==> src/rtl/phase_sequencer.sv <==
// phase_sequencer: multicycle CPU control sequencer.
// Steps each instruction through FETCH -> EXEC (OP_CYCLES deep) -> [MEM] -> WRITEBACK,
// with mem_ready wait states, an optional memory timeout, halting only between
// instructions, and a count of retired instructions.
module phase_sequencer #(
  parameter int OP_CYCLES   = 2,
  parameter int MEM_TIMEOUT = 0,
  parameter int CNT_W       = 32
) (
  input  logic             clk,
  input  logic             reset,
  input  logic             ra_mux_cont,
  input  logic             mem_ready,
  input  logic             halt_req,
  output logic             pc_en,
  output logic             instruct_en,
  output logic             mem_en,
  output logic             ra_mux,
  output logic [2:0]       state,
  output logic [CNT_W-1:0] retire_count,
  output logic             halted,
  output logic             mem_err
);

  typedef enum logic [2:0] {
    S_FETCH = 3'b000,
    S_EXEC  = 3'b001,
    S_MEM   = 3'b010,
    S_WB    = 3'b011,
    S_HALT  = 3'b100,
    S_START = 3'b111
  } state_t;

  localparam int EW = (OP_CYCLES > 1) ? $clog2(OP_CYCLES) : 1;
  localparam int WW = (MEM_TIMEOUT > 1) ? $clog2(MEM_TIMEOUT) : 1;
  localparam logic [EW-1:0] EXEC_LAST = EW'(OP_CYCLES - 1);
  localparam logic [WW-1:0] WAIT_LAST = WW'((MEM_TIMEOUT > 0) ? MEM_TIMEOUT - 1 : 0);
  localparam bit            TO_EN     = (MEM_TIMEOUT > 0);

  state_t           r_state;
  state_t           w_next;
  logic [EW-1:0]    r_exec_cnt;
  logic [WW-1:0]    r_wait_cnt;
  logic [CNT_W-1:0] r_retire;
  logic             r_mem_err;
  logic             w_timeout;
  logic             w_mem_wait;

  // A memory wait cycle: FETCH or MEM with no completion this cycle.
  assign w_mem_wait = ((r_state == S_FETCH) || (r_state == S_MEM)) && !mem_ready;

  // Next-state and strobe decode; mem_ready always beats the timeout in the same cycle.
  always_comb begin
    w_next      = r_state;
    pc_en       = 1'b0;
    instruct_en = 1'b0;
    mem_en      = 1'b0;
    ra_mux      = 1'b0;
    w_timeout   = 1'b0;
    case (r_state)
      S_START: w_next = S_FETCH;
      S_FETCH: begin
        mem_en      = 1'b1;
        instruct_en = mem_ready;
        if (mem_ready) begin
          w_next = S_EXEC;
        end else if (TO_EN && (r_wait_cnt == WAIT_LAST)) begin
          w_timeout = 1'b1;
          w_next    = S_HALT;
        end
      end
      S_EXEC: begin
        if (r_exec_cnt == EXEC_LAST) w_next = ra_mux_cont ? S_MEM : S_WB;
      end
      S_MEM: begin
        mem_en = 1'b1;
        ra_mux = 1'b1;
        if (mem_ready) begin
          w_next = S_WB;
        end else if (TO_EN && (r_wait_cnt == WAIT_LAST)) begin
          w_timeout = 1'b1;
          w_next    = S_HALT;
        end
      end
      S_WB: begin
        pc_en  = 1'b1;
        mem_en = ra_mux_cont;
        ra_mux = ra_mux_cont;
        w_next = halt_req ? S_HALT : S_FETCH;
      end
      S_HALT: begin
        if (!r_mem_err && !halt_req) w_next = S_FETCH;
      end
      default: w_next = S_FETCH;
    endcase
  end

  // State register.
  always_ff @(posedge clk or posedge reset) begin
    if (reset) r_state <= S_START;
    else       r_state <= w_next;
  end

  // EXEC depth counter and memory wait counter; both clear whenever their phase ends.
  always_ff @(posedge clk or posedge reset) begin
    if (reset) begin
      r_exec_cnt <= '0;
      r_wait_cnt <= '0;
    end else begin
      r_exec_cnt <= ((r_state == S_EXEC) && (r_exec_cnt != EXEC_LAST)) ? r_exec_cnt + 1'b1 : '0;
      r_wait_cnt <= (w_mem_wait && (w_next == r_state)) ? r_wait_cnt + 1'b1 : '0;
    end
  end

  // Retire counter (wraps) and sticky timeout flag.
  always_ff @(posedge clk or posedge reset) begin
    if (reset) begin
      r_retire  <= '0;
      r_mem_err <= 1'b0;
    end else begin
      if (r_state == S_WB) r_retire <= r_retire + 1'b1;
      if (w_timeout)       r_mem_err <= 1'b1;
    end
  end

  assign state        = r_state;
  assign retire_count = r_retire;
  assign halted       = (r_state == S_HALT);
  assign mem_err      = r_mem_err;

endmodule

==> config.mk <==
export PLATFORM = ihp-sg13g2
export DESIGN_NAME = phase_sequencer
export DESIGN_NICKNAME = d
export VERILOG_FILES = /design/src/rtl/phase_sequencer.sv
export SDC_FILE = /design/constraint.sdc
export NUM_CORES = 1
export LEC_CHECK = 0
export ABC_AREA = 1
export BUFFER_PORTS_ARGS = -buffer_cell sg13g2_buf_2
export CORE_UTILIZATION = 52
export CTS_CLUSTER_DIAMETER = 100
export CTS_CLUSTER_SIZE = 4
export DETAILED_ROUTE_END_ITERATION = 7
export PLACE_DENSITY = 0.78
export SLEW_MARGIN = 20
export SYNTH_ARGS = -nofsm -noshare
export SYNTH_HDL_FRONTEND = slang
export SYNTH_SLANG_ARGS = --single-unit
export TNS_END_PERCENT = 100
==> constraint.sdc <==
create_clock -name clk -period 2 [get_ports clk]
set_input_delay 0.2 -clock clk [delete_from_list [all_inputs] [get_ports clk]]
set_output_delay 0.2 -clock clk [all_outputs]
set_load 0.03 [all_outputs]
==> flow_summary.toml, run 1 <==
[detailed_routing]
first_pass_iters = 4
route.metal4.wl_um = 85
drt-metal2-wl_um = 2910
dr.first_iter.drc_count = 91
wl_per_cell_um = 23.4
vias_per_cell = 5.67
vias = 1259
ant_nets = 0
route.detailed.drc = 0
metal3_length_um = 2190
wirelength_um = 5190

[clock_network]
h-tree-depth = 3
clock_path_buffers = 2
post-cts-setup-buffer-count = 0
cts_made_buffers = 9
clk_pin_slew_ps = 40
postCtsResizedCells = 0
cts_root_buf = "buf_4"
hold_buffers = 0
insertion_delay_ps = 220
cts_tree = "built"
clock-sinks = 36

[synthesis]
avgSynthCellArea_um2 = 18.4
yosysTopAreaCell = "dfrbpq_1"
ys_ff_latch = 36
syn-num-nets = 166
yosysUniqueCellTypes = 23
syn_area_um2 = 2960
ys_seq_area_share_pct = 59.7
synth_area_leaders = "dfrbpq_1, xnor2_1, inv_1"
synth_top_area_share_pct = 59.7
yosys_warnings = 1
synth_cells = 161

[sta]
fmax_mhz = 571
rsz0062_at_grt = "no"
hold_viol_final = 0
period_share_pct = 87.6
slew-limit-headroom_pct = 89.0
clock_skew_ps = 4.93
drv_fanout = 0
worstMarginPinSlew_ps = 275
finalSetupViolations = 0
period_needed_ps = 1750
finalSetupTns_ps = 0
finalMaxSlewViolations = 0

[power_and_ir_drop]
ir_worst_vdd_mv = 2.24
seq_power_share_pct = 62.2
p_sw_share_pct = 24.3
switching_power_mw = 0.440
p_per_area_nw_per_um2 = 514
p_clk_share_pct = 18.3
p_int_mw = 1.37
leakage_nw = 134
combinationalPowerShare_pct = 19.5

[run_status]
run_status = "completed"

[place]
io_buffers = 44
dpl.hpwl_um = 4150
gp_congestion = 0.518

[cells_and_area]
area_growth_syn_to_layout_pct = 19.1
antenna_cells = 0
fin_util_pct = 65.5
final_nets = 225
drive_gt1_share_pct = 26.6
final_common_cell = "buf_2"
layout_common_cells = "buf_2, dfrbpq_1, inv_1"
fillers = 284

[worst_setup_path]
path_cells = "nand2_1 > inv_1 > nand2b_1 > nor3_2 > nand4_1 > nor3_2 > buf_1 > nand4_1 > a21oi_1"
startpoint_type = "flip-flop"
arrival_ps = 1840
endpoint_kind = "flip-flop"
crit_required_ps = 2090
crit_buf_inv = 2
cp_slowest_cell = "nand4_1"
worst-path-max-fanout = 8
max_stage_delay_ps = 290
crit_family = "simple AND/OR/NAND/NOR gates"
path_class = "reg -> reg"

[floorplanning]
die_x_um = 110
core_um2 = 5380
rows = 19
pin_count = 46
die_area_um2 = 12200
fp.dieH_um = 110
taps = 0
initial_core_util_pct = 55.0

[global_route]
grt_max_degree = 9
grtUsageTotal_pct = 6.38
grt_pass1_wl_um = 8420
grt_overflow = 0
antenna_found_initial = 0
grt_pass1_vias = 1314

[run]
drv_cap = 0

[min_path]
min_path_type = "in -> reg"
[cells in the mapped netlist]
library cell / number
a21oi_1: 9
xnor2_1: 13
and2_1: 1
dfrbpq_1: 36
and3_1: 1
nor3_2: 4
buf_8: 1
nand4_1: 10
nand2_1: 9
nor2_1: 8
tielo: 1
nand2b_1: 1
o21ai_1: 6
xor2_1: 7
inv_4: 1
nand3_1: 6
a22oi_1: 2
inv_1: 25
nor3_1: 4
a21o_1: 1
nor2b_1: 12
nand2_2: 1
buf_1: 2
[final cells by class]
class | instances | area [µm²] | area share, %
Clock buffer | 9 | 131 | 3.71
Inverter | 26 | 147 | 4.18
Tie cell | 1 | 7.26 | 0.206
Sequential cell | 36 | 1760 | 50.1
Timing Repair Buffer | 51 | 450 | 12.8
Multi-Input combinational cell | 95 | 1000 | 28.4
Clock inverter | 4 | 21.8 | 0.619
[worst reg2reg max path: cells and delay by family (launching register included)]
family / cells / stage delay [ps]
AND/OR/NAND/NOR: 6 / 1030
buffers and inverters: 2 / 270
AO/OA/AOI/OAI: 1 / 100
flip-flops: 1 / 210
[worst paths after layout]
kind	from	to	slack, ps	cells past startpoint
worst max-delay path	retire_count[0]	retire_count[28]	250	9
worst min-delay path	halt_req	state[2]	120	2
worst max register to register	retire_count[0]	retire_count[28]	250	9
worst min register to register	r_exec_cnt	r_exec_cnt	270	1
max in group asynchronous	reset	retire_count[16]	1310	4
min in group asynchronous	reset	retire_count[0]	190	2
[state kept, by name (all words and copies together) (netlist names)]
register	count
r_exec_cnt	1
retire_count	32
state	3
[power groups by stage]
| stage | clock network [mW] | registers (mW) | logic, mW |
|---|---|---|---|
| 2_1_floorplan | 0 | 1.17 | 0.190 |
| 5_1_grt | 0.375 | 1.13 | 0.383 |
| 3_5_place_dp | 0 | 1.14 | 0.354 |
| 4_1_cts | 0.338 | 1.13 | 0.357 |
| 3_3_place_gp | 0 | 1.13 | 0.342 |
| 6_report | 0.331 | 1.13 | 0.353 |
[metrics by stage]
| stage | std cells | hold WS (ps) | total power, mW | cell area (µm²) | setup WS (ps) |
|---|---|---|---|---|---|
| floorplan | 161 | 239 | 1.36 | 2960 | 304 |
| global placement | 209 | 250 | 1.47 | 3370 | 392 |
| detailed placement | 209 | 257 | 1.49 | 3370 | 297 |
| CTS | 222 | 107 | 1.82 | 3520 | 267 |
| global route | 222 | 91.9 | 1.89 | 3520 | 17.2 |
| finish | 222 | 115 | 1.81 | 3520 | 248 |
[kinds of logic after synthesis]
| group | share of synthesized area, % |
|---|---|
| simple gates | 18.2 |
| buf+inv | 6.26 |
| xor+xnor | 9.82 |
| compound gates | 5.77 |
| other cells | 0.246 |
| flops | 59.7 |
[layer usage]
layer / up-vias / share of wire, % / track usage, %
Metal5: - / 0 / 0
Metal4: 0 / 1.6 / 0
Metal3: 19 / 42 / 9.10
Metal2: 574 / 56 / 17.5
Metal1: 666 / - / -
(Power assumes the default switching activity.)
==> inputs of run 2 (changes only) <==
==> constraint.sdc (replaced) <==
create_clock -name clk -period 1.77 [get_ports clk]
set_input_delay 0.177 -clock clk [delete_from_list [all_inputs] [get_ports clk]]
set_output_delay 0.177 -clock clk [all_outputs]
set_load 0.03 [all_outputs]
==> flow_summary.toml, run 2 (synthesis gave the netlist of run 1 again) <==
[power_and_ir_drop]
ir_worst_vdd_mv = 3.25
finalPower_mw = 2.04
p_sw_share_pct = 24.2
seq_power_share_pct = 62.3
leakage_nw = 134
switching_power_mw = 0.494
p_clk_share_pct = 18.2
p_int_mw = 1.55
p_per_area_nw_per_um2 = 574
combinationalPowerShare_pct = 19.5

[place]
dp_cells = 211
dpl.hpwl_um = 4170
io_buffers = 44
preCtsSetupSlack_ps = 116
gp_congestion = 0.519
post_dp_cell_area_um2 = 3380

[detailed_routing]
route.detailed.drc = 0
metal3_length_um = 2240
first_pass_iters = 4
vias_per_cell = 5.63
vias = 1278
dr.first_iter.drc_count = 91
ant_nets = 0
wirelength_um = 5290
dr.max_layer_used = "Metal4"
drt-metal2-wl_um = 2890
route.metal4.wl_um = 160
wl_per_cell_um = 23.3

[worst_setup_path]
max_stage_delay_ps = 230
crit_buf_inv = 2
cp_slowest_cell = "dfrbpq_1"
worstReg2RegEnd = "retire_count[16]"
path_class = "reg -> reg"
crit_family = "simple AND/OR/NAND/NOR gates"
startpoint_type = "flip-flop"
r2r_cells = 9
crit_required_ps = 1870
worst-path-max-fanout = 6
arrival_ps = 1710
path_cells = "nand2_1 > inv_1 > nand2b_1 > nor3_2 > buf_1 > nand4_1 > nor3_2 > nand4_1 > xnor2_1"
r2r_slack_ps = 150
r2r-start = "retire_count[0]"
endpoint_kind = "flip-flop"

[sta]
slew-limit-headroom_pct = 91.2
finalSetupViolations = 0
period_share_pct = 91.3
finalSetupTns_ps = 0
drv_fanout = 0
finalMaxSlewViolations = 0
whs_ps = 88.7
rsz0062_at_grt = "yes"
worstMarginPinSlew_ps = 220
final.setup.worst_slack_ps = 155
period_needed_ps = 1620
hold_viol_final = 0
clock_skew_ps = 3.87
fmax_mhz = 619

[global_route]
antenna_found_initial = 0
grt_overflow = 0
grtUsageTotal_pct = 6.49
grt_max_degree = 9
grt_pass1_vias = 1348
grt_pass1_wl_um = 8510

[cells_and_area]
fin_cells = 227
finalInstanceArea_um2 = 3560
layout_common_cells = "buf_2, dfrbpq_1, inv_1"
largest_reg_flops = 32
antenna_cells = 0
drive_gt1_share_pct = 26.4
area_growth_syn_to_layout_pct = 20.4
fin_util_pct = 66.2
final_nets = 230
final_common_cell = "buf_2"

[clock_network]
cts_made_buffers = 9
h-tree-depth = 3
insertion_delay_ps = 220
cts_tree = "built"
clock-sinks = 36
clk_pin_slew_ps = 40
clock_path_buffers = 2
cts_root_buf = "buf_4"
hold_buffers = 0

[min_path]
hold_path.startpoint = "halt_req"
whs_endpoint = "state[2]"
holdPathStages = 2
min_path_type = "in -> reg"

[floorplanning]
rows = 19
pin_count = 46
initial_core_util_pct = 55.0
die_area_um2 = 12200
core_um2 = 5380
die_x_um = 110
taps = 0
fp.dieH_um = 110

[run]
drv_cap = 0

[run_status]
run_status = "completed"
run 2: final cells by class:
class / count / area (µm²)
fillers: 264 / 1820
flip-flops and latches: 36 / 1760
multi-input cells: 95 / 1000
repair buffers: 56 / 488
inverters: 26 / 147
clock buffers: 9 / 131
clock inverters: 4 / 21.8
tie cells: 1 / 7.26
run 2: how the worst max path moves through the flow:
stage | endpoint | cells past startpoint | start | slack, ps
6_report | retire_count[16] | 9 | retire_count[0] | 150
5_1_grt | retire_count[16] | 9 | retire_count[0] | -50
4_1_cts | retire_count[16] | 9 | retire_count[0] | 100
3_5_place_dp | retire_count[16] | 9 | retire_count[0] | 120
3_3_place_gp | retire_count[16] | 9 | retire_count[0] | 310
2_1_floorplan | retire_count[24] | 9 | state[2] | 70
run 2: power groups by stage:
stage / logic (mW) / clock network, mW / registers (mW)
floorplan: 0.215 / 0 / 1.32
global placement: 0.386 / 0 / 1.28
detailed placement: 0.397 / 0 / 1.28
CTS: 0.402 / 0.384 / 1.27
global route: 0.432 / 0.413 / 1.28
finish: 0.399 / 0.371 / 1.27
run 2: repair_timing:
action                                  4_1_cts  5_1_grt
endpoints found under the setup margin        0        9
setup buffers                                 0        3
gates resized for setup                       0        0
run 2: per-layer routing:
| metal | vias to the layer above | GRT usage [%] |
|---|---|---|
| Metal2 | 570 | 17.0 |
| Metal4 | 0 | 0.198 |
| Metal1 | 676 | - |
| Metal3 | 32 | 9.72 |
| Metal5 | - | 0 |
run 2: worst reg2reg max path, delay by kind of cell (launching register included):
kind | cells | stage delay (ps)
xor gates and xnor gates | 1 | 140
buffers and inverters | 2 | 240
DFF | 1 | 230
and+or+nand+nor | 6 | 900
==> inputs of run 3 (changes only) <==
--- a/config.mk
+++ b/config.mk
@@ -11,6 +11,7 @@
 export CTS_CLUSTER_DIAMETER = 100
 export CTS_CLUSTER_SIZE = 4
 export DETAILED_ROUTE_END_ITERATION = 7
+export GPL_TIMING_DRIVEN = 0
 export PLACE_DENSITY = 0.78
 export SLEW_MARGIN = 20
 export SYNTH_ARGS = -nofsm -noshare
==> flow_summary.toml, run 3 (synthesis gave the netlist of run 1 again) <==
[floorplanning]
pin_count = 46
fp.dieH_um = 110
rows = 19
initial_core_util_pct = 55.0
taps = 0
die_x_um = 110
die_area_um2 = 12200
core_um2 = 5380

[clock_network]
clk_pin_slew_ps = 40
cts_tree = "built"
clock_path_buffers = 2
insertion_delay_ps = 220
clock-sinks = 36
cts_made_buffers = 9
cts_root_buf = "buf_4"
h-tree-depth = 3

[sta]
hold_viol_final = 0
period_needed_ps = 1660
worstMarginPinSlew_ps = 230
rsz0062_at_grt = "no"
clock_skew_ps = 4.39
period_share_pct = 94.0
finalMaxSlewViolations = 0
finalSetupTns_ps = 0
final.setup.worst_slack_ps = 107
drv_fanout = 0
slew-limit-headroom_pct = 90.8
finalSetupViolations = 0
fmax_mhz = 601

[power_and_ir_drop]
ir_worst_vdd_mv = 3.30
seq_power_share_pct = 61.4
p_per_area_nw_per_um2 = 568
combinationalPowerShare_pct = 20.4
p_clk_share_pct = 18.1
finalPower_mw = 2.07
leakage_nw = 129
switching_power_mw = 0.510
p_sw_share_pct = 24.6
p_int_mw = 1.56

[detailed_routing]
wirelength_um = 5470
vias_per_cell = 5.63
route.detailed.drc = 0
dr.first_iter.drc_count = 55
ant_nets = 0
first_pass_iters = 4
vias = 1324
wl_per_cell_um = 23.3

[cells_and_area]
area_growth_syn_to_layout_pct = 23.6
final_common_cell = "buf_2"
antenna_cells = 0
fillers = 263
drive_gt1_share_pct = 27.7
fin_util_pct = 67.9
final_nets = 238
largest_reg_flops = 32
layout_common_cells = "buf_2, dfrbpq_1, inv_1"

[global_route]
grt_max_degree = 9
grt_pass1_wl_um = 8680
grtUsageTotal_pct = 6.57
grt_pass1_vias = 1351
antenna_found_initial = 0
grt_overflow = 0

[worst_setup_path]
startpoint_type = "flip-flop"
crit_required_ps = 1870
worst-path-max-fanout = 8
path_class = "reg -> reg"
arrival_ps = 1760
endpoint_kind = "flip-flop"

[place]
dpl.hpwl_um = 4100
gp_congestion = 0.519
preCtsSetupSlack_ps = -250
io_buffers = 44

[run_status]
run_status = "completed"

[min_path]
min_path_type = "in -> reg"

[run]
drv_cap = 0
run 3: cell types whose count changed in the layout (fill, tap and decap cells not counted), sizes merged:
cell,before,now
buf,65,73
run 3: worst max-delay path, stage by stage (launching register included):
cell      delay (ps)
dfrbpq_2         210
inv_4             40
nor3_2           130
buf_8            120
nand2_2           60
nor3_2           130
nand4_1          120
buf_2            120
nor3_2           140
buf_8            110
buf_2            120
nand3_1          120
xnor2_1          110
run 3: what timing repair did:
| item | CTS | global route |
|---|---|---|
| pin swaps | 2 | 5 |
| gates resized for setup | 1 | 5 |
| endpoints found under the setup margin | 11 | 10 |
| setup buffers | 3 | 6 |
| hold buffers | 0 | 0 |
run 3: worst paths after layout:
check	startpoint	to	slack [ps]	cells after the start
worst min register to register	r_exec_cnt	r_exec_cnt	280	1
worst max-delay path	state[2]	retire_count[24]	110	12
min in group asynchronous	reset	state[2]	300	3
max in group asynchronous	reset	retire_count[6]	900	5
worst max register to register	state[2]	retire_count[24]	110	12
worst min-delay path	halt_req	state[2]	90	2
run 3: metrics by stage:
stage                     instances  instance area, µm²  hold WS [ps]
after floorplan                 161                2960           239
after global placement          205                3350           248
after detailed placement        213                3410           254
after CTS                       229                3590          82.8
after global routing            235                3650          76.1
final                           235                3650          91.0
run 3: routing by layer:
layer	up-vias	routed length, µm	GRT usage [%]
Metal1	694	-	-
Metal2	612	3090	17.6
Metal3	18	2280	9.69
Metal4	0	90	0
Metal5	-	0	0
run 3: power groups by stage:
stage	Combinational, mW	Sequential [mW]	Clock, mW
CTS	0.407	1.27	0.382
global placement	0.378	1.28	0
finish	0.424	1.27	0.376
floorplan	0.215	1.32	0
global route	0.459	1.28	0.420
detailed placement	0.403	1.28	0
run 3: area by class of cell:
| class | count | area, µm² | share of cell area, % |
|---|---|---|---|
| Clock buffer | 9 | 131 | 3.57 |
| Tie cell | 1 | 7.26 | 0.199 |
| Inverter | 26 | 147 | 4.02 |
| Buffer | 3 | 38.1 | 1.04 |
| Timing Repair Buffer | 61 | 544 | 14.9 |
| Multi-Input combinational cell | 95 | 1000 | 27.4 |
| Clock inverter | 4 | 21.8 | 0.596 |
| Sequential cell | 36 | 1770 | 48.3 |
